### src/rtl/calc_pkg.sv
// calc_pkg: shared encodings for the stack calculator controller.
//   cmd_op_e : command codes carried on cmd_op
//   alu_op_e : ALU operation codes carried on cmd_opcode for EVAL
//   state_e  : sequencer FSM states
package calc_pkg;

    typedef enum logic [1:0] {
        CMD_PUSH  = 2'b00,
        CMD_POP   = 2'b01,
        CMD_EVAL  = 2'b10,
        CMD_CLEAR = 2'b11
    } cmd_op_e;

    typedef enum logic [2:0] {
        ALU_ADD   = 3'b000,
        ALU_SUB   = 3'b001,
        ALU_AND   = 3'b010,
        ALU_OR    = 3'b011,
        ALU_XOR   = 3'b100,
        ALU_SHL   = 3'b101,
        ALU_SHR   = 3'b110,
        ALU_PASSB = 3'b111
    } alu_op_e;

    typedef enum logic [2:0] {
        S_IDLE, S_WR, S_WR_ACK, S_RD, S_RD_ACK, S_ALU, S_DONE, S_ERR
    } state_e;

    // Handshake watchdog limit in cycles (only used with CALC_HS_TIMEOUT_EN).
    localparam int WDOG_LIMIT = 15;

endpackage

### src/rtl/calc_alu.sv
// calc_alu: combinational ALU, R = A op B truncated to RW bits.
//   a, b : operands (b is the value that was on top of the stack)
//   op   : ALU op code (low 3 bits used)
//   r    : result
module calc_alu
    import calc_pkg::*;
#(
    parameter int RW = 6,
    parameter int OW = 3
) (
    input  logic [RW-1:0] a,
    input  logic [RW-1:0] b,
    input  logic [OW-1:0] op,
    output logic [RW-1:0] r
);

    always_comb begin
        r = '0;
        case (alu_op_e'(op[2:0]))
            ALU_ADD:   r = a + b;
            ALU_SUB:   r = a - b;
            ALU_AND:   r = a & b;
            ALU_OR:    r = a | b;
            ALU_XOR:   r = a ^ b;
            ALU_SHL:   r = a << 1;
            ALU_SHR:   r = a >> 1;
            ALU_PASSB: r = b;
            default:   r = '0;
        endcase
    end

endmodule

### src/rtl/stack_calc_ctrl.sv
// stack_calc_ctrl: command sequencer for the calculator result/opcode LIFO.
// Accepts PUSH/POP/EVAL/CLEAR over valid/ready, runs the LIFO push/pop
// set-then-reset flag handshakes and returns one response per command.
// Ports:
//   clk, reset_n                 clock, async active-low reset
//   cmd_valid/cmd_ready          command handshake (ready = idle)
//   cmd_op/cmd_data/cmd_opcode   command, PUSH operand, PUSH tag / EVAL op
//   st_*                         LIFO control and status
//   rsp_valid/rsp_data/rsp_err   one-cycle response
// Build option: define CALC_HS_TIMEOUT_EN to add a 15-cycle handshake watchdog.
module stack_calc_ctrl
    import calc_pkg::*;
#(
    parameter int DEPTH = 6,
    parameter int RW    = 6,
    parameter int OW    = 3
) (
    input  logic          clk,
    input  logic          reset_n,
    input  logic          cmd_valid,
    output logic          cmd_ready,
    input  logic [1:0]    cmd_op,
    input  logic [RW-1:0] cmd_data,
    input  logic [OW-1:0] cmd_opcode,
    output logic          st_push,
    output logic          st_pop,
    output logic [RW-1:0] st_resultin,
    output logic [OW-1:0] st_opcodeselin,
    output logic          st_flag_reset,
    output logic          st_read_flag_reset,
    input  logic          st_flag,
    input  logic          st_readflag,
    input  logic [RW-1:0] st_resulttos,
    output logic          rsp_valid,
    output logic [RW-1:0] rsp_data,
    output logic          rsp_err
);

    localparam int CW = $clog2(DEPTH + 1);

    state_e        state, state_next;
    logic [CW-1:0] count;
    cmd_op_e       op_q;
    logic [RW-1:0] data_q, a_q, b_q, res_q, alu_r;
    logic [OW-1:0] opc_q;
    logic          phase;        // EVAL: 0 = popping B, 1 = popping A
    logic          accept;
    logic          hs_timeout;

    assign accept = cmd_valid && cmd_ready;

    calc_alu #(.RW(RW), .OW(OW)) u_alu (
        .a  (a_q),
        .b  (b_q),
        .op (opc_q),
        .r  (alu_r)
    );

`ifdef CALC_HS_TIMEOUT_EN
    logic [3:0] wdog;
    logic       wait_st, hs_done;

    assign wait_st = (state == S_WR) || (state == S_WR_ACK) ||
                     (state == S_RD) || (state == S_RD_ACK);
    assign hs_done = ((state == S_WR)     &&  st_flag)     ||
                     ((state == S_WR_ACK) && !st_flag)     ||
                     ((state == S_RD)     &&  st_readflag) ||
                     ((state == S_RD_ACK) && !st_readflag);
    // wdog holds the number of cycles already spent in the current state.
    assign hs_timeout = wait_st && !hs_done && (wdog == 4'(WDOG_LIMIT - 1));

    always_ff @(posedge clk or negedge reset_n) begin
        if (!reset_n)                 wdog <= '0;
        else if (state != state_next) wdog <= '0;
        else if (wdog != 4'hF)        wdog <= wdog + 4'd1;
    end
`else
    assign hs_timeout = 1'b0;
`endif

    always_ff @(posedge clk or negedge reset_n) begin
        if (!reset_n) state <= S_IDLE;
        else          state <= state_next;
    end

    always_comb begin
        state_next         = state;
        cmd_ready          = 1'b0;
        st_push            = 1'b0;
        st_pop             = 1'b0;
        st_resultin        = '0;
        st_opcodeselin     = '0;
        st_flag_reset      = 1'b0;
        st_read_flag_reset = 1'b0;
        rsp_valid          = 1'b0;
        rsp_data           = '0;
        rsp_err            = 1'b0;
        case (state)
            S_IDLE: begin
                cmd_ready = 1'b1;
                if (cmd_valid) begin
                    case (cmd_op_e'(cmd_op))
                        CMD_PUSH:  state_next = (count == CW'(DEPTH)) ? S_ERR : S_WR;
                        CMD_POP:   state_next = (count == '0)         ? S_ERR : S_RD;
                        CMD_EVAL:  state_next = (count <  CW'(2))     ? S_ERR : S_RD;
                        default:   state_next = (count == '0)         ? S_DONE : S_RD;
                    endcase
                end
            end
            S_WR: begin
                st_push        = 1'b1;
                st_resultin    = (op_q == CMD_EVAL) ? res_q : data_q;
                st_opcodeselin = opc_q;
                if (st_flag) state_next = S_WR_ACK;
            end
            S_WR_ACK: begin
                st_flag_reset = 1'b1;
                if (!st_flag) state_next = S_DONE;
            end
            S_RD: begin
                st_pop = 1'b1;
                if (st_readflag) state_next = S_RD_ACK;
            end
            S_RD_ACK: begin
                st_read_flag_reset = 1'b1;
                if (!st_readflag) begin
                    if (op_q == CMD_EVAL)
                        state_next = phase ? S_ALU : S_RD;
                    else if (op_q == CMD_CLEAR && count > CW'(1))
                        state_next = S_RD;
                    else
                        state_next = S_DONE;
                end
            end
            S_ALU:  state_next = S_WR;
            S_DONE: begin
                rsp_valid = 1'b1;
                case (op_q)
                    CMD_PUSH: rsp_data = data_q;
                    CMD_POP:  rsp_data = b_q;
                    CMD_EVAL: rsp_data = res_q;
                    default:  rsp_data = '0;
                endcase
                state_next = S_IDLE;
            end
            S_ERR: begin
                rsp_valid  = 1'b1;
                rsp_err    = 1'b1;
                state_next = S_IDLE;
            end
            default: state_next = S_IDLE;
        endcase
        // Watchdog abort: the next cycle is ERR, which drops every strobe.
        if (hs_timeout) state_next = S_ERR;
    end

    always_ff @(posedge clk or negedge reset_n) begin
        if (!reset_n) begin
            count  <= '0;
            op_q   <= CMD_PUSH;
            data_q <= '0;
            opc_q  <= '0;
            a_q    <= '0;
            b_q    <= '0;
            res_q  <= '0;
            phase  <= 1'b0;
        end else begin
            if (accept) begin
                op_q   <= cmd_op_e'(cmd_op);
                data_q <= cmd_data;
                opc_q  <= cmd_opcode;
                phase  <= 1'b0;
            end
            // First pop lands in B (top of stack), second in A.
            if (state == S_RD && st_readflag) begin
                if (phase) a_q <= st_resulttos;
                else       b_q <= st_resulttos;
            end
            if (state == S_RD_ACK && !st_readflag) begin
                count <= count - CW'(1);
                phase <= 1'b1;
            end
            if (state == S_WR_ACK && !st_flag) count <= count + CW'(1);
            if (state == S_ALU) res_q <= alu_r;
        end
    end

endmodule
### config.mk
export PLATFORM = ihp-sg13g2
export DESIGN_NAME = stack_calc_ctrl
export DESIGN_NICKNAME = d
export VERILOG_FILES = /design/src/rtl/calc_pkg.sv /design/src/rtl/calc_alu.sv /design/src/rtl/stack_calc_ctrl.sv
export SDC_FILE = /design/constraint.sdc
export NUM_CORES = 1
export LEC_CHECK = 0
export BUFFER_PORTS_ARGS = -buffer_cell sg13g2_buf_2
export CAP_MARGIN = 15
export CELL_PAD_IN_SITES_DETAIL_PLACEMENT = 1
export CELL_PAD_IN_SITES_GLOBAL_PLACEMENT = 1
export CORE_ASPECT_RATIO = 1.1
export CORE_UTILIZATION = 25
export CTS_CLUSTER_DIAMETER = 30
export CTS_CLUSTER_SIZE = 5
export DETAILED_ROUTE_END_ITERATION = 10
export HOLD_SLACK_MARGIN = 0.06
export PLACE_DENSITY = 0.56
export RECOVER_POWER = 25
export SYNTH_ARGS = -nofsm -noshare
export SYNTH_HDL_FRONTEND = slang
export SYNTH_SLANG_ARGS = --single-unit
export TNS_END_PERCENT = 1
### constraint.sdc
create_clock -name clk -period 2.69 [get_ports clk]
set_input_delay 0.1345 -clock clk [delete_from_list [all_inputs] [get_ports clk]]
set_output_delay 0.1345 -clock clk [all_outputs]
set_load 0.03 [all_outputs]
### ihp-sg13g2_excerpts/config.mk
# Excerpt of ihp-sg13g2/config.mk
# The design's config.mk overrides what is set with ?=.
export DONT_USE_CELLS += \
sg13g2_lgcp_1 \
sg13g2_sighold \
sg13g2_slgcp_1 \
sg13g2_dfrbp_2
export MIN_ROUTING_LAYER    ?= Metal2
export MAX_ROUTING_LAYER    ?= Metal5
### ihp-sg13g2_excerpts/tech.lef
# Excerpt of ihp-sg13g2/lef/sg13g2_tech.lef
LAYER Metal1
  TYPE ROUTING ;
  DIRECTION HORIZONTAL ;
  PITCH 0.42 ;
  WIDTH 0.16 ;
END Metal1
LAYER Metal2
  TYPE ROUTING ;
  DIRECTION VERTICAL ;
  PITCH 0.48 ;
  WIDTH 0.20 ;
END Metal2
LAYER Metal3
  TYPE ROUTING ;
  DIRECTION HORIZONTAL ;
  PITCH 0.42 ;
  WIDTH 0.20 ;
END Metal3
LAYER Metal4
  TYPE ROUTING ;
  DIRECTION VERTICAL ;
  PITCH 0.48 ;
  WIDTH 0.20 ;
END Metal4
LAYER Metal5
  TYPE ROUTING ;
  DIRECTION HORIZONTAL ;
  PITCH 0.42 ;
  WIDTH 0.20 ;
END Metal5
# Excerpt of ihp-sg13g2/lef/sg13g2_stdcell.lef
SITE CoreSite
  CLASS CORE ;
  SIZE 0.48 BY 3.78 ;
END CoreSite
### ihp-sg13g2_excerpts/setRC.tcl
# Excerpt of ihp-sg13g2/setRC.tcl
# Resistance in kohm and capacitance in pF, per um of wire. Final timing uses extracted values instead.
set_layer_rc -layer Metal2 -resistance 2.53519E-03 -capacitance 1.69121E-04
set_layer_rc -layer Metal3 -resistance 1.54329E-03 -capacitance 1.82832E-04
set_layer_rc -layer Metal4 -resistance 6.31424E-04 -capacitance 1.66454E-04
set_layer_rc -layer Metal5 -resistance 6.84051E-04 -capacitance 8.57431E-05
set_wire_rc -signal -resistance 2.07259E-03 -capacitance 1.73072E-04
set_wire_rc -clock -resistance 2.48603E-03 -capacitance 1.44812E-04
### ihp-sg13g2_excerpts/cells.lib
/* An excerpt, not the whole library; the values are those that the flow read. It holds, for a
   selection of cell families, the type with the most instances after synthesis (run 1). It also
   covers part of the worst setup path after synthesis (run 1). Delay tables are given for some arcs
   of that path, cut to the rows and columns near its slews and loads. Of an arc's conditions, only
   those that set its delay on the path are kept. Other cells, attributes and tables are omitted. */
/* ihp-sg13g2/lib/sg13g2_stdcell_typ_1p20V_25C.lib */
library (sg13g2_stdcell_typ_1p20V_25C) {
  delay_model : table_lookup;
  capacitive_load_unit (1,pf);
  leakage_power_unit : "1pW";
  time_unit : "1ns";
  voltage_unit : "1V";
  input_threshold_pct_fall : 50;
  input_threshold_pct_rise : 50;
  nom_temperature : 25;
  nom_voltage : 1.2;
  output_threshold_pct_fall : 50;
  output_threshold_pct_rise : 50;
  slew_lower_threshold_pct_fall : 20;
  slew_lower_threshold_pct_rise : 20;
  slew_upper_threshold_pct_fall : 80;
  slew_upper_threshold_pct_rise : 80;
  operating_conditions (sg13g2_stdcell_typ_1p20V_25C) {
    process : 1;
    temperature : 25;
    voltage : 1.2;
  }
  lu_table_template (TIMING_DELAY_7x7ds1) {
    variable_1 : input_net_transition;
    variable_2 : total_output_net_capacitance;
  }
  cell (sg13g2_a221oi_1) {
    area : 14.5152;
    pin (Y) {
      direction : "output";
      function : "!((A1*A2)+(B1*B2)+C1)";
      timing () {
        related_pin : "A2";
        timing_sense : negative_unate;
        timing_type : combinational;
        when : "(A1 * !B1 * !B2 * !C1)";
        cell_fall (TIMING_DELAY_7x7ds1) {
          index_1 ("0.0966, 0.174");
          index_2 ("0.001, 0.0234, 0.039");
          values ( \
            "0.0883934, 0.192661, 0.25844", \
            "0.112074, 0.226075, 0.293782" \
          );
        }
      }
    }
    pin (A1) {
      direction : "input";
      capacitance : 0.00296655;
    }
    pin (A2) {
      direction : "input";
      capacitance : 0.00300247;
    }
    pin (B1) {
      direction : "input";
      capacitance : 0.00292453;
    }
    pin (B2) {
      direction : "input";
      capacitance : 0.00302059;
    }
    pin (C1) {
      direction : "input";
      capacitance : 0.0028559;
    }
  }
  cell (sg13g2_dfrbpq_1) {
    area : 48.9888;
    cell_leakage_power : 510.516;
    pin (Q) {
      direction : "output";
      function : "IQ";
      timing () {
        related_pin : "CLK";
        timing_sense : non_unate;
        timing_type : rising_edge;
        cell_fall (TIMING_DELAY_7x7ds1) {
          index_1 ("0.0186, 0.0966, 0.174");
          index_2 ("0.001, 0.0234");
          values ( \
            "0.154285, 0.209118", \
            "0.191894, 0.246853", \
            "0.217177, 0.272107" \
          );
        }
      }
    }
    pin (CLK) {
      direction : "input";
      capacitance : 0.00276968;
    }
    pin (D) {
      direction : "input";
      capacitance : 0.00141962;
    }
    pin (RESET_B) {
      direction : "input";
      capacitance : 0.00508666;
    }
    ff (IQ,IQN) {
      clear : "RESET_B'";
      clocked_on : "CLK";
      next_state : "D";
    }
  }
  cell (sg13g2_mux2_1) {
    area : 18.144;
    cell_leakage_power : 246.339;
    pin (X) {
      direction : "output";
      function : "(!S*A0)+(S*A1)";
      timing () {
        related_pin : "S";
        timing_sense : negative_unate;
        timing_type : combinational;
        when : "(A0 * !A1)";
        cell_fall (TIMING_DELAY_7x7ds1) {
          index_1 ("0.0186, 0.0966, 0.174, 0.3294");
          index_2 ("0.001, 0.0234");
          values ( \
            "0.138607, 0.204684", \
            "0.171992, 0.237997", \
            "0.193266, 0.259153", \
            "0.223782, 0.289763" \
          );
        }
      }
    }
    pin (A0) {
      direction : "input";
      capacitance : 0.00278055;
    }
    pin (A1) {
      direction : "input";
      capacitance : 0.00288461;
    }
    pin (S) {
      direction : "input";
      capacitance : 0.00505031;
    }
  }
  cell (sg13g2_nand2_1) {
    area : 7.2576;
    cell_leakage_power : 81.2456;
    pin (Y) {
      direction : "output";
      function : "!(A*B)";
    }
    pin (A) {
      direction : "input";
      capacitance : 0.00288593;
    }
    pin (B) {
      direction : "input";
      capacitance : 0.00297812;
    }
  }
  cell (sg13g2_nor4_2) {
    area : 21.7728;
    pin (Y) {
      direction : "output";
      function : "!(A+B+C+D)";
      timing () {
        related_pin : "B";
        timing_sense : negative_unate;
        timing_type : combinational;
        cell_rise (TIMING_DELAY_7x7ds1) {
          index_1 ("0.0186, 0.0966");
          index_2 ("0.001, 0.0468, 0.078");
          values ( \
            "0.106402, 0.381209, 0.565723", \
            "0.131772, 0.407908, 0.592791" \
          );
        }
      }
    }
    pin (A) {
      direction : "input";
      capacitance : 0.00575888;
    }
    pin (B) {
      direction : "input";
      capacitance : 0.00571716;
    }
    pin (C) {
      direction : "input";
      capacitance : 0.00567206;
    }
    pin (D) {
      direction : "input";
      capacitance : 0.00553397;
    }
  }
  cell (sg13g2_o21ai_1) {
    area : 9.072;
    cell_leakage_power : 126.64;
    pin (Y) {
      direction : "output";
      function : "!((A1+A2)*B1)";
      timing () {
        related_pin : "A2";
        timing_sense : negative_unate;
        timing_type : combinational;
        cell_rise (TIMING_DELAY_7x7ds1) {
          index_1 ("0.0186, 0.0966");
          index_2 ("0.001, 0.0234");
          values ( \
            "0.0584838, 0.216364", \
            "0.0878974, 0.251992" \
          );
        }
      }
    }
    pin (A1) {
      direction : "input";
      capacitance : 0.00337155;
    }
    pin (A2) {
      direction : "input";
      capacitance : 0.0033406;
    }
    pin (B1) {
      direction : "input";
      capacitance : 0.00320963;
    }
  }
  cell (sg13g2_xor2_1) {
    area : 14.5152;
    pin (X) {
      direction : "output";
      function : "(A^B)";
      timing () {
        related_pin : "B";
        timing_sense : positive_unate;
        timing_type : combinational;
        when : "!A";
        cell_rise (TIMING_DELAY_7x7ds1) {
          index_1 ("0.0966, 0.174");
          index_2 ("0.001, 0.0234");
          values ( \
            "0.106176, 0.236836", \
            "0.127468, 0.258204" \
          );
        }
      }
    }
    pin (A) {
      direction : "input";
      capacitance : 0.00574527;
    }
    pin (B) {
      direction : "input";
      capacitance : 0.00513561;
    }
  }
}
Word-level counts from Yosys, hierarchy flattened
Index checks and enable logic that the tools add are counted.
{"block": "classes", "addsub": 4, "magnitude_cmp": 2, "n_eq_ne": 25, "n_mux": 31, "bitwise": 4, "reduce_logical": 18}
{"cell": "$pmux 6 s8", "count": 1}
{"cell": "$mux 3", "count": 15}
{"cell": "$eq 3x3->1 const B", "count": 9}
{"cell": "$pmux 3 s7", "count": 1}
{"cell": "$mux 6", "count": 3}
{"cell": "$pmux 6 s3", "count": 1}
{"cell": "$eq 3x2->1 const B", "count": 4}
{"cell": "$ne 2x2->1 const B", "count": 5}
{"cell": "$logic_not 3->1", "count": 3}
{"cell": "$mux 1", "count": 9}
{"cell": "$pmux 3 s3", "count": 1}
{"cell": "$add 6x6->6", "count": 1}
{"cell": "$and 6x6->6", "count": 1}
{"cell": "$eq 2x2->1 const B", "count": 3}
{"cell": "$eq 3x1->1 const B", "count": 2}
{"cell": "$or 6x6->6", "count": 1}
{"cell": "$sub 6x6->6", "count": 1}
{"cell": "$xor 6x6->6", "count": 1}
{"cell": "$logic_and 1x1->1", "count": 5}
{"cell": "$reduce_and 5->1", "count": 1}
{"cell": "$eq 2x1->1 const B", "count": 2}
{"cell": "$logic_not 2->1", "count": 2}
{"cell": "$reduce_and 2->1", "count": 2}
{"cell": "$reduce_bool 2->1", "count": 2}
{"cell": "other kinds (7)", "count": 8}
{"block": "word_totals", "reg_bits": 36, "inputBits": 22, "out_inout_bits": 22, "word_cells": 93}

Logic depth before layout (Yosys ltp)
Gate-level depths: netlist (run 1).
{"block": "depth", "ltp_word": 6, "depth_mapped": 8, "mapped_depth_nobuf": 7}

Cells and area by module
A second synthesis (run 1) with hierarchy kept.
{"block": "unflattened", "hier_cells": 351, "area_unflattened_um2": 5233.9}
{"module": "stack_calc_ctrl", "n_inst": 1, "cells_each": 184, "area_each_um2": 3535.9, "seq_area_each_um2": 1763.6}
{"module": "calc_alu", "n_inst": 1, "cells_each": 167, "area_each_um2": 1698.0, "seq_area_each_um2": 0.0}

Worst setup path after synthesis (run 1)
OpenSTA, ideal clock, no wires.
{"block": "synth_path", "kind": "register -> register", "startpoint": "reg opc_q[2]", "endpoint": "reg res_q[4]", "setup_time_ns": 0.121, "arrival_ns": 1.280, "required_time_ns": 2.569, "slack_ns": 1.289, "stages_incl_launch_ff": 9, "path_buffers": 1, "period_less_slack_ns": 1.401, "cell_sequence": "dfrbpq_1 -> buf_8 -> nand2b_2 -> o21ai_1 -> xor2_1 -> a221oi_1 -> nor4_2 -> mux2_1 -> nor2_1"}
{"block": "synth_via", "elab_chain_cells": 2, "elab_cells_between_ends": 9, "classes_between": "eq/ne: 7; mux: 1; reduce/logical: 1"}
{"element": "start: declaration", "line_no": "stack_calc_ctrl.sv:45", "text": "logic [OW-1:0] opc_q;"}
{"element": "start signal: assignment", "line_no": "stack_calc_ctrl.sv:171", "text": "opc_q <= cmd_opcode;"}
{"element": "$eq 3x3->1 (tied with other cells)", "line_no": "calc_alu.sv:19", "text": "case (alu_op_e'(op[2:0]))"}
{"element": "$pmux 6 s8 (*)", "line_no": "calc_alu.sv:19"}
{"element": "end signal: assignment", "line_no": "stack_calc_ctrl.sv:184", "text": "if (state == S_ALU) res_q <= alu_r;"}
{"element": "end: declaration", "line_no": "stack_calc_ctrl.sv:44", "text": "logic [RW-1:0] data_q, a_q, b_q, res_q, alu_r;"}
Mark *: on every way between the ends. The rest lies on a longest branch, timed or not.
A chain may end at the register's enable or synchronous reset.

Final worst setup path (run 1)
{"block": "layout_path", "startpoint": "reg opc_q[0]", "endpoint": "reg res_q[4]"}
Same word-level chain as after synthesis.

The excerpt's cells in the synthesized netlist (run 1)
{"cell": "o21ai_1", "count": 37, "total_area_um2": 335.7}
{"cell": "nand2_1", "count": 37, "total_area_um2": 268.5}
{"cell": "dfrbpq_1", "count": 36, "total_area_um2": 1763.6}
{"cell": "mux2_1", "count": 32, "total_area_um2": 580.6}
{"cell": "xor2_1", "count": 7, "total_area_um2": 101.6}
{"cell": "a221oi_1", "count": 6, "total_area_um2": 87.1}
{"cell": "nor4_2", "count": 1, "total_area_um2": 21.8}
{"cell": "other types (24)", "count": 183, "total_area_um2": 1686.9}
{"cell": "all cells", "count": 339, "total_area_um2": 4845.8}

Worst setup path after synthesis (run 1), arc by arc
OpenSTA, ideal clock, no wires.
{"block": "synth_launch", "kind": "register -> register", "launch_clk_at_ns": 0.0000}
{"cell": "dfrbpq_1", "arc": "CLK to Q", "edge_in_out": "rise to fall", "input_transition_ns": 0.0000, "load_cap_pF": 0.0084, "cell_delay_ns": 0.1635, "out_arrival_ns": 0.1635}
{"cell": "buf_8", "arc": "A to X", "edge_in_out": "fall to fall", "input_transition_ns": 0.0358, "load_cap_pF": 0.0210, "cell_delay_ns": 0.0783, "out_arrival_ns": 0.2418}
{"cell": "nand2b_2", "arc": "A_N to Y", "edge_in_out": "fall to fall", "input_transition_ns": 0.0241, "load_cap_pF": 0.0245, "cell_delay_ns": 0.1403, "out_arrival_ns": 0.3821}
{"cell": "o21ai_1", "arc": "A2 to Y", "edge_in_out": "fall to rise", "input_transition_ns": 0.0922, "load_cap_pF": 0.0109, "cell_delay_ns": 0.1584, "out_arrival_ns": 0.5405}
{"cell": "xor2_1", "arc": "B to X", "edge_in_out": "rise to rise", "input_transition_ns": 0.1484, "load_cap_pF": 0.0122, "cell_delay_ns": 0.1855, "out_arrival_ns": 0.7259}
{"cell": "a221oi_1", "arc": "A2 to Y", "edge_in_out": "rise to fall", "input_transition_ns": 0.1320, "load_cap_pF": 0.0057, "cell_delay_ns": 0.1222, "out_arrival_ns": 0.8481}
{"cell": "nor4_2", "arc": "B to Y", "edge_in_out": "fall to rise", "input_transition_ns": 0.0950, "load_cap_pF": 0.0105, "cell_delay_ns": 0.1885, "out_arrival_ns": 1.0366}
{"cell": "mux2_1", "arc": "S to X", "edge_in_out": "rise to fall", "input_transition_ns": 0.1547, "load_cap_pF": 0.0031, "cell_delay_ns": 0.1940, "out_arrival_ns": 1.2306}
{"cell": "nor2_1", "arc": "A to Y", "edge_in_out": "fall to rise", "input_transition_ns": 0.0359, "load_cap_pF": 0.0014, "cell_delay_ns": 0.0496, "out_arrival_ns": 1.2802}
{"block": "synth_capture", "arrival_ns": 1.2802, "required_time_ns": 2.5688, "slack_ns": 1.2886}

==> results.md, run 1 <==
- Status: completed
- Sequential-to-total area share from yosys stat: 0.364
- Metal3 routed WL: 5330 um
- DIE WIDTH: 168 um
- Final WL: 12500 um
- IO Pins: 44
- Setup repair after global routing missed its margin: no
- TAP cells: 0
- Clock share of power: 0.117
- DP Cell Count: 393
- RR Endpoint: res_q[4]$_DFFE_PN0P_
- Number of global-route vias before repair: 2852
- Syn avg cell area: 14.3 sq um
- Setup TNS: 0 ps
- Worst r2r src: opc_q[0]$_DFFE_PN0P_
- Via count: 2609
- Initial antenna violation count: 0
- Overall power: 3450 uW
- Max-fanout violation count: 0
- DR WL Metal4: between 40 and 50 um
- Grt ovf: 0
- CTS Buffer Depth: 2
- Hold_buf cts: 0
- Via density: between 6 and 7
- Initial DRC Count: approximately 180
- Int Power: 2090 uW
- Crit-path max FO: 8
- Drt first pass iters: 4
- Post-Synthesis Cells: approximately 340
- Commonest non-fill, non-tap cell in the layout: buf_2
- Die area: 30400 sq um
- Worst skew pair latency: 170 ps
- Critical path arrival: 1880 ps
- Crit path max-delay cell type: nor4_2
- Min-delay worst type: in2reg
- Top Layer Used: Metal4
- Detail Placement HPWL: 10000 um
- R2R Setup Slk: 860 ps
- Mapped cell area: 4850 sq um
- Max Clk Rate: around 550 MHz
- Max Slew Vio Count: 0
- Final GP Congestion: 0.506
- Syn-to-layout area delta: 14.0%
- WS Path Type: reg2reg
- First-pass GRT wire length: 19800 um
- Yosys warns: 1
- Largest net degree at the start of global routing: 9
- Clock transition at path regs: 30 ps
- DRC viols: 0
- Fin crit period: 1830 ps
- CP max stage delay: 250 ps
- Worst setup SP type: register
- Combinational group share of total power: 0.510
- Switching power: roughly 1400 uW
- Cell Pwr Density: 624 nW/um^2
- Nets@finish: 426
- Post-synthesis net count: 361
- Worst path required time: ~2700 ps
- Share of cells above drive strength 1: 0.133
- CP Capture Type: register
- H-tree level count: 3
- Hold_sp: st_resulttos[3]
- Worst-margin pin slew: 383 ps
- Worst-path cell chain: buf_1 > nand2b_2 > o21ai_1 > xor2_1 > a221oi_1 > nor4_2 > mux2_1 > nor2_1
- WL/cell: 30.8 um
- Non-Filler Instances: approximately 400
- Leak: between 0.8 and 0.9 uW
- Sw frac: 0.394
- Port Buf Inserts: 43
- # setup viols final: 0
- Hold Crit Depth: 3
- Number of CTS-inserted buffers: 9
- Crit share post-route: 0.681
- Post-CTS Setup Inserts: 0
- Synth unique cells: 31
- Effective utilization at floorplan: 0.255
- Most frequent cells in the layout: buf_2, nand2_1, o21ai_1, dfrbpq_1, mux2_1
- CTS tree: built
- Metal2 Wirelength: a little over 7000 um
- Setup Skew: about 2.3 ps
- Diodes inserted: 0
- Total GRT Usage: 0.0582
- Post-route ant nets: 0
- DIE HEIGHT: 181 um
- Max IR drop VDD: 3.24 mV
- CTS Sinks: 36
- Max Cap Violations: 0
- Core Util, Final: 0.290
- Root Buffer: buf_8
- Num rows: 38
- Seq cells post-synth: 36
- Slew margin rel.: 0.847
- Final hold viol count: 0
- Total core area: around 19000 sq um
- Seq pwr share: 0.373
- Hold Path End: a_q[3]$_DFFE_PN0P_
- Post-CTS sizing: 0
- Worst Reg-to-Reg Cells: 8
-- worst max-delay path by stage --
stage	startpoint	end
global placement	opc_q[0]$_DFFE_PN0P_	res_q[4]$_DFFE_PN0P_
CTS	opc_q[0]$_DFFE_PN0P_	res_q[4]$_DFFE_PN0P_
global route	opc_q[0]$_DFFE_PN0P_	res_q[4]$_DFFE_PN0P_
finish	opc_q[0]$_DFFE_PN0P_	res_q[4]$_DFFE_PN0P_
detailed placement	opc_q[0]$_DFFE_PN0P_	res_q[4]$_DFFE_PN0P_
floorplan	opc_q[2]$_DFFE_PN0P_	res_q[4]$_DFFE_PN0P_
-- power by group through the flow --
stage	registers [uW]	logic, uW	clock network, uW
final	1290	1760	405
after global routing	1330	1950	435
after CTS	1290	1760	414
after detailed placement	1300	1750	0
after global placement	1290	1740	0
after floorplan	1190	1370	0
-- metal layers --
metal,track usage,vias up
Metal5,0,-
Metal4,0.000446,0
Metal3,0.0869,18
Metal2,0.153,1241
Metal1,-,1350
-- registers in the layout, indices dropped and copies added (netlist names) --
signal and count:
data_q 6, count 3, phase 1, a_q 6, opc_q 3, state 3, b_q 6, res_q 6
op_q 2
-- layout make-up --
class / count / area, sq um
clock inverters: 4 / 21.8
inverters: 14 / 76.2
flip-flops and latches: 36 / 1760
fillers: 1435 / 13500
repair buffers: 73 / 606
clock buffers: 9 / 212
multi-input cells: 270 / 2850
-- cell families after synthesis --
kind of cell    count (synthesis)  share of synthesized area
mux                            32                      0.120
flops                          36                      0.364
xor+xnor                       17                     0.0509
compound gates                 87                      0.176
simple gates                  134                      0.240
buf+inv                        33                     0.0487
-- per-stage QoR --
step	instance area (sq um)	worst slack (ps)	hold slack [ps]
after floorplan	4850	1290	230
after global placement	5290	988	279
after detailed placement	5290	889	289
after CTS	5530	875	119
after global routing	5530	631	119
final	5530	857	128
-- synthesized netlist by cell type --
| cell | instances | area [sq um] |
|---|---|---|
| a21o_1 | 3 | 38.1 |
| and2_1 | 8 | 72.6 |
| buf_1 | 15 | 109 |
| a221oi_1 | 6 | 87.1 |
| or2_1 | 1 | 9.07 |
| buf_8 | 1 | 23.6 |
| mux2_1 | 32 | 581 |
| o21ai_1 | 37 | 336 |
| nor3_1 | 5 | 45.4 |
| dfrbpq_1 | 36 | 1760 |
| nor2b_1 | 10 | 90.7 |
| or4_1 | 2 | 29.0 |
| inv_1 | 14 | 76.2 |
| xor2_1 | 7 | 102 |
| and3_1 | 1 | 12.7 |
| nor2_2 | 1 | 10.9 |
| nor4_2 | 1 | 21.8 |
| a22oi_1 | 12 | 130 |
| nand2b_1 | 18 | 163 |
| nor4_1 | 3 | 32.7 |
| nand3_1 | 4 | 36.3 |
| or3_1 | 2 | 25.4 |
| a21oi_1 | 29 | 263 |
| nand3b_1 | 3 | 38.1 |
| and4_1 | 1 | 14.5 |
| nand2b_2 | 1 | 14.5 |
| xnor2_1 | 10 | 145 |
| nand4_1 | 5 | 54.4 |
| nor2_1 | 31 | 225 |
| nand2_1 | 37 | 269 |
| buf_2 | 3 | 27.2 |
-- worst max-delay path, delay by kind of cell (launching register included) --
family / cells / cell delay, ps
XOR/XNOR: 1 / 240
AND/OR/NAND/NOR: 3 / 470
multiplexers: 1 / 220
buffers and inverters: 1 / 190
AO/OA/AOI/OAI: 2 / 350
flip-flops: 1 / 240
(Power assumes the default switching activity.)
==> run 2, diff against run 1 <==
==> constraint.sdc (replaced) <==
create_clock -name clk -period 1.7 [get_ports clk]
set_input_delay 0.085 -clock clk [delete_from_list [all_inputs] [get_ports clk]]
set_output_delay 0.085 -clock clk [all_outputs]
set_load 0.03 [all_outputs]
==> results.md, run 2 (same netlist as run 1, synthesis figures left out) <==
- Worst setup SP type: register
- Hold_sp: st_resulttos[5]
- IO Pins: 44
- Cell Pwr Density: 991 nW/um^2
- CTS Buffer Depth: 2
- Share of cells above drive strength 1: 0.137
- Worst-margin pin slew: around 350 ps
- H-tree level count: 3
- Filler instances: 1439
- Die area: 30400 sq um
- First-pass GRT wire length: 20000 um
- Effective utilization at floorplan: 0.255
- Detail Placement HPWL: approximately 10000 um
- WL/cell: 30.9 um
- Setup repair after global routing missed its margin: no
- Leak: about 0.82 uW
- Clock transition at path regs: approximately 30 ps
- Worst path required time: 1750 ps
- Max Slew Vio Count: 0
- Sequential standard cell area: 1760 sq um
- TAP cells: 0
- Via count: 2643
- DIE HEIGHT: 181 um
- WP depth: 9
- Total core area: 19000 sq um
- Top cell by count, worst path: nand2b_1
- CP Capture Type: register
- Max Cap Violations: 0
- R2R Setup Slk: 200 ps
- Status: completed
- DRC viols: 0
- Hold Path End: a_q[5]$_DFFE_PN0P_
- Nets@finish: 437
- Num rows: 38
- Post-route ant nets: 0
- Final GP Congestion: 0.513
- Crit path max-delay cell type: dfrbpq_1
- Grt ovf: 0
- CP max stage delay: 240 ps
- Max IR drop VDD: 5.86 mV
- Hold_buf cts: 0
- Largest net degree at the start of global routing: 9
- Max-fanout violation count: 0
- Total GRT Usage: 0.0586
- Final hold viol count: 0
- Fin crit period: 1500 ps
- Worst r2r src: opc_q[1]$_DFFE_PN0P_
- Worst Path Buf+Inv: 2
- RR Endpoint: res_q[5]$_DFFE_PN0P_
- Multi-input gate area: 2850 sq um
- Min-delay worst type: in2reg
- WS Path Type: reg2reg
- Root Buffer: buf_8
- Hold Crit Depth: 3
- Drt first pass iters: 4
- Largest delay share family, worst path: simple AND/OR/NAND/NOR gates
- Worst skew pair latency: 170 ps
- Worst-path cell chain: buf_2 > nand2b_1 > o21ai_1 > a22oi_1 > a221oi_1 > nor4_2 > buf_1 > nand2b_1 > nand3_1
- Most frequent cells in the layout: buf_2, buf_1, nand2_1, o21ai_1, dfrbpq_1
- Setup ws final: 205 ps
- Crit-path max FO: 7
- Commonest non-fill, non-tap cell in the layout: buf_2
- Initial antenna violation count: 0
- Post-CTS sizing: 0
- Worst Reg-to-Reg Cells: 9
- Place WS: ~130 ps
- # setup viols final: 0
- Final WL: 12900 um
- Initial DRC Count: 130
- Max Clk Rate: 669 MHz
- DIE WIDTH: 168 um
- Setup TNS: 0 ps
- CTS tree: built
- Port Buf Inserts: 43
- Setup Skew: approximately 4.2 ps
- CTS Sinks: 36
- Critical path arrival: roughly 1500 ps
- Crit share post-route: 0.880
- Via density: ~6.3
- Worst hold slack: approximately 83 ps
- Syn-to-layout area delta: 15.8%
- Number of global-route vias before repair: 2834
- Number of CTS-inserted buffers: 9
- Slew margin rel.: 0.859
- Diodes inserted: 0
## run 2: layer usage
layer | wire (um) | global-route usage | up-vias
Metal4 | 373 | 0.00431 | 0
Metal2 | 7200 | 0.152 | 1226
Metal3 | 5300 | 0.0860 | 47
Metal1 | - | - | 1370
Metal5 | 0 | 0 | -
## run 2: worst max-delay path by stage
stage,start,endpoint,slack (ps)
global route,b_q[0]$_DFFE_PN0P_,res_q[5]$_DFFE_PN0P_,70
CTS,opc_q[1]$_DFFE_PN0P_,res_q[4]$_DFFE_PN0P_,120
detailed placement,b_q[1]$_DFFE_PN0P_,res_q[4]$_DFFE_PN0P_,130
floorplan,opc_q[2]$_DFFE_PN0P_,res_q[4]$_DFFE_PN0P_,300
global placement,b_q[1]$_DFFE_PN0P_,res_q[4]$_DFFE_PN0P_,220
finish,opc_q[1]$_DFFE_PN0P_,res_q[5]$_DFFE_PN0P_,200
## run 2: metrics by stage
| step | std cells | instance area [sq um] | total power, uW | util |
|---|---|---|---|---|
| after floorplan | 339 | 4850 | 4060 | - |
| after global placement | 396 | 5320 | 4810 | 0.280 |
| after detailed placement | 396 | 5320 | 4850 | 0.280 |
| after CTS | 409 | 5550 | 5520 | 0.292 |
| after global routing | 417 | 5610 | 5980 | 0.295 |
| final | 417 | 5610 | 5560 | 0.295 |
## run 2: layout make-up
class | instances | share of cell area
clock inverter | 4 | 0.00388
timing repair buffer | 84 | 0.123
sequential | 36 | 0.314
inverter | 14 | 0.0136
clock buffer | 9 | 0.0378
multi-input combinational | 270 | 0.507
## run 2: repair_timing
action	CTS	global route
endpoints found under the setup margin	0	2
endpoints found under the hold margin	0	0
setup buffers	0	8
## run 2: worst reg2reg max path: cells and delay by family, from the launching register on
kind            cells  stage delay, ps
flops               1             240
compound gates      3             390
simple gates        4             480
buf+inv             2             270
## run 2: where the power goes
group	switching (uW)	internal (uW)
logic	1610	1250
clock network	251	395
registers	333	1720
==> run 3, diff against run 2 <==
--- a/config.mk
+++ b/config.mk
@@ -14,6 +14,7 @@
 export CTS_CLUSTER_DIAMETER = 30
 export CTS_CLUSTER_SIZE = 5
 export DETAILED_ROUTE_END_ITERATION = 10
+export GPL_TIMING_DRIVEN = 0
 export HOLD_SLACK_MARGIN = 0.06
 export PLACE_DENSITY = 0.56
 export RECOVER_POWER = 25
==> results.md, run 3 (same netlist as run 1, synthesis figures left out) <==
- Status: completed
- Hold Crit Depth: 3
- H-tree level count: 3
- IO Pins: between 40 and 50
- DIE HEIGHT: 181 um
- Share of cells above drive strength 1: 0.148
- Total GRT Usage: 0.0600
- WS Path Type: reg2reg
- First-pass GRT wire length: between 20000 and 25000 um
- Final WL: 13100 um
- Final GP Congestion: just over 0.5
- Max Slew Vio Count: 0
- Commonest non-fill, non-tap cell in the layout: buf_2
- Final hold viol count: 0
- Leak: 0.811 uW
- TAP cells: 0
- Initial DRC Count: 173
- Crit-path max FO: 8
- Worst setup SP type: register
- Num rows: 38
- Worst skew pair latency: 170 ps
- Worst hold slack: 88.3 ps
- Most frequent cells in the layout: buf_2, buf_1, nand2_1, o21ai_1, dfrbpq_1
- Syn-to-layout area delta: 17.8%
- Largest net degree at the start of global routing: 9
- Critical path arrival: 1660 ps
- Min-delay worst type: in2reg
- Drt first pass iters: 4
- Clock transition at path regs: 30 ps
- Setup Skew: 2.85 ps
- Via density: between 6 and 7
- Max Cap Violations: 0
- Slew margin rel.: 0.862
- Root Buffer: buf_8
- DP Cell Count: 410
- Max-fanout violation count: 0
- CTS Buffer Depth: 2
- Max Clk Rate: 618 MHz
- CP Capture Type: register
- Port Buf Inserts: 43
- Hold_buf cts: 0
- Worst-margin pin slew: 345 ps
- CTS tree: built
- Post-DP Area: 5440 sq um
- Number of global-route vias before repair: roughly 2.9k
- WL/cell: 30.9 um
- Max IR drop VDD: 15.7 mV
- Worst Reg-to-Reg Cells: 9
- Final instance area: 5710 sq um
- Nets@finish: approximately 450
- Post-route ant nets: 0
- Die area: between 30000 and 40000 sq um
- Detail Placement HPWL: 10700 um
- Worst path required time: around 1800 ps
- CTS Sinks: 36
- DRC viols: 0
- Non-Filler Instances: 426
- Grt ovf: 0
- Via count: 2729
- Setup repair after global routing missed its margin: yes
- # setup viols final: 0
- Number of CTS-inserted buffers: 9
- Total core area: 19000 sq um
- DIE WIDTH: 168 um
- Fin crit period: 1620 ps
- Initial antenna violation count: 0
- Diodes inserted: 0
- Cell Pwr Density: 984 nW/um^2
- Crit share post-route: 0.951
- Effective utilization at floorplan: 0.255
[run 3: through the flow]
| stage | setup WS [ps] | TNS, ps | total power, uW | utilization |
|---|---|---|---|---|
| 4_1_cts | 19.1 | 0 | 5640 | 0.299 |
| 6_report | 82.6 | 0 | 5620 | 0.300 |
| 2_1_floorplan | 299 | 0 | 4060 | - |
| 5_1_grt | -37.1 | -69.6 | 6050 | 0.300 |
| 3_3_place_gp | 22.7 | 0 | 4790 | 0.275 |
| 3_5_place_dp | -159 | -250 | 4940 | 0.286 |
[run 3: power breakdown]
part	switching, uW	total (uW)	internal (uW)
clock	240	636	395
combinational	1720	3030	1310
sequential	232	1950	1720
total	2190	5620	3430
[run 3: layout make-up]
cell class              count  area, sq um
clock buffers               9          212
multi-input cells         270         2850
repair buffers             74          626
flip-flops and latches     36         1760
inverters                  14         78.0
clock inverters             4         21.8
fillers                  1457        13300
plain buffers              19          160
[run 3: timing repair]
item                       in CTS  in global routing
hold endpoints to repair        0                  0
setup endpoints to repair       2                  4
setup buffers                   2                  1
gates cloned                    0                  0
pin swaps                       2                  2
resized for setup               1                  4
[run 3: final timing paths]
kind	slack, ps	endpoint	from
worst min-delay path	90	a_q[2]$_DFFE_PN0P_	st_resulttos[2]
worst min register to register	290	res_q[0]$_DFFE_PN0P_	res_q[0]$_DFFE_PN0P_
min in group asynchronous	340	opc_q[0]$_DFFE_PN0P_	reset_n
max in group asynchronous	820	a_q[5]$_DFFE_PN0P_	reset_n
worst max-delay path	80	res_q[4]$_DFFE_PN0P_	opc_q[2]$_DFFE_PN0P_
worst max register to register	80	res_q[4]$_DFFE_PN0P_	opc_q[2]$_DFFE_PN0P_
[run 3: critical path: stages, from the launching register on]
cell	delay, ps
dfrbpq_1	180
buf_8	80
nand2b_2	180
o21ai_1	170
xor2_1	220
a221oi_1	150
nor4_2	160
buf_2	130
mux2_1	170
nor2_1	70
[run 3: metal layers]
layer	GRT usage	vias to the layer above	wire (um)
Metal1	-	1385	-
Metal2	0.161	1292	7370
Metal3	0.0857	52	5290
Metal4	0.00223	0	481
Metal5	0	-	0
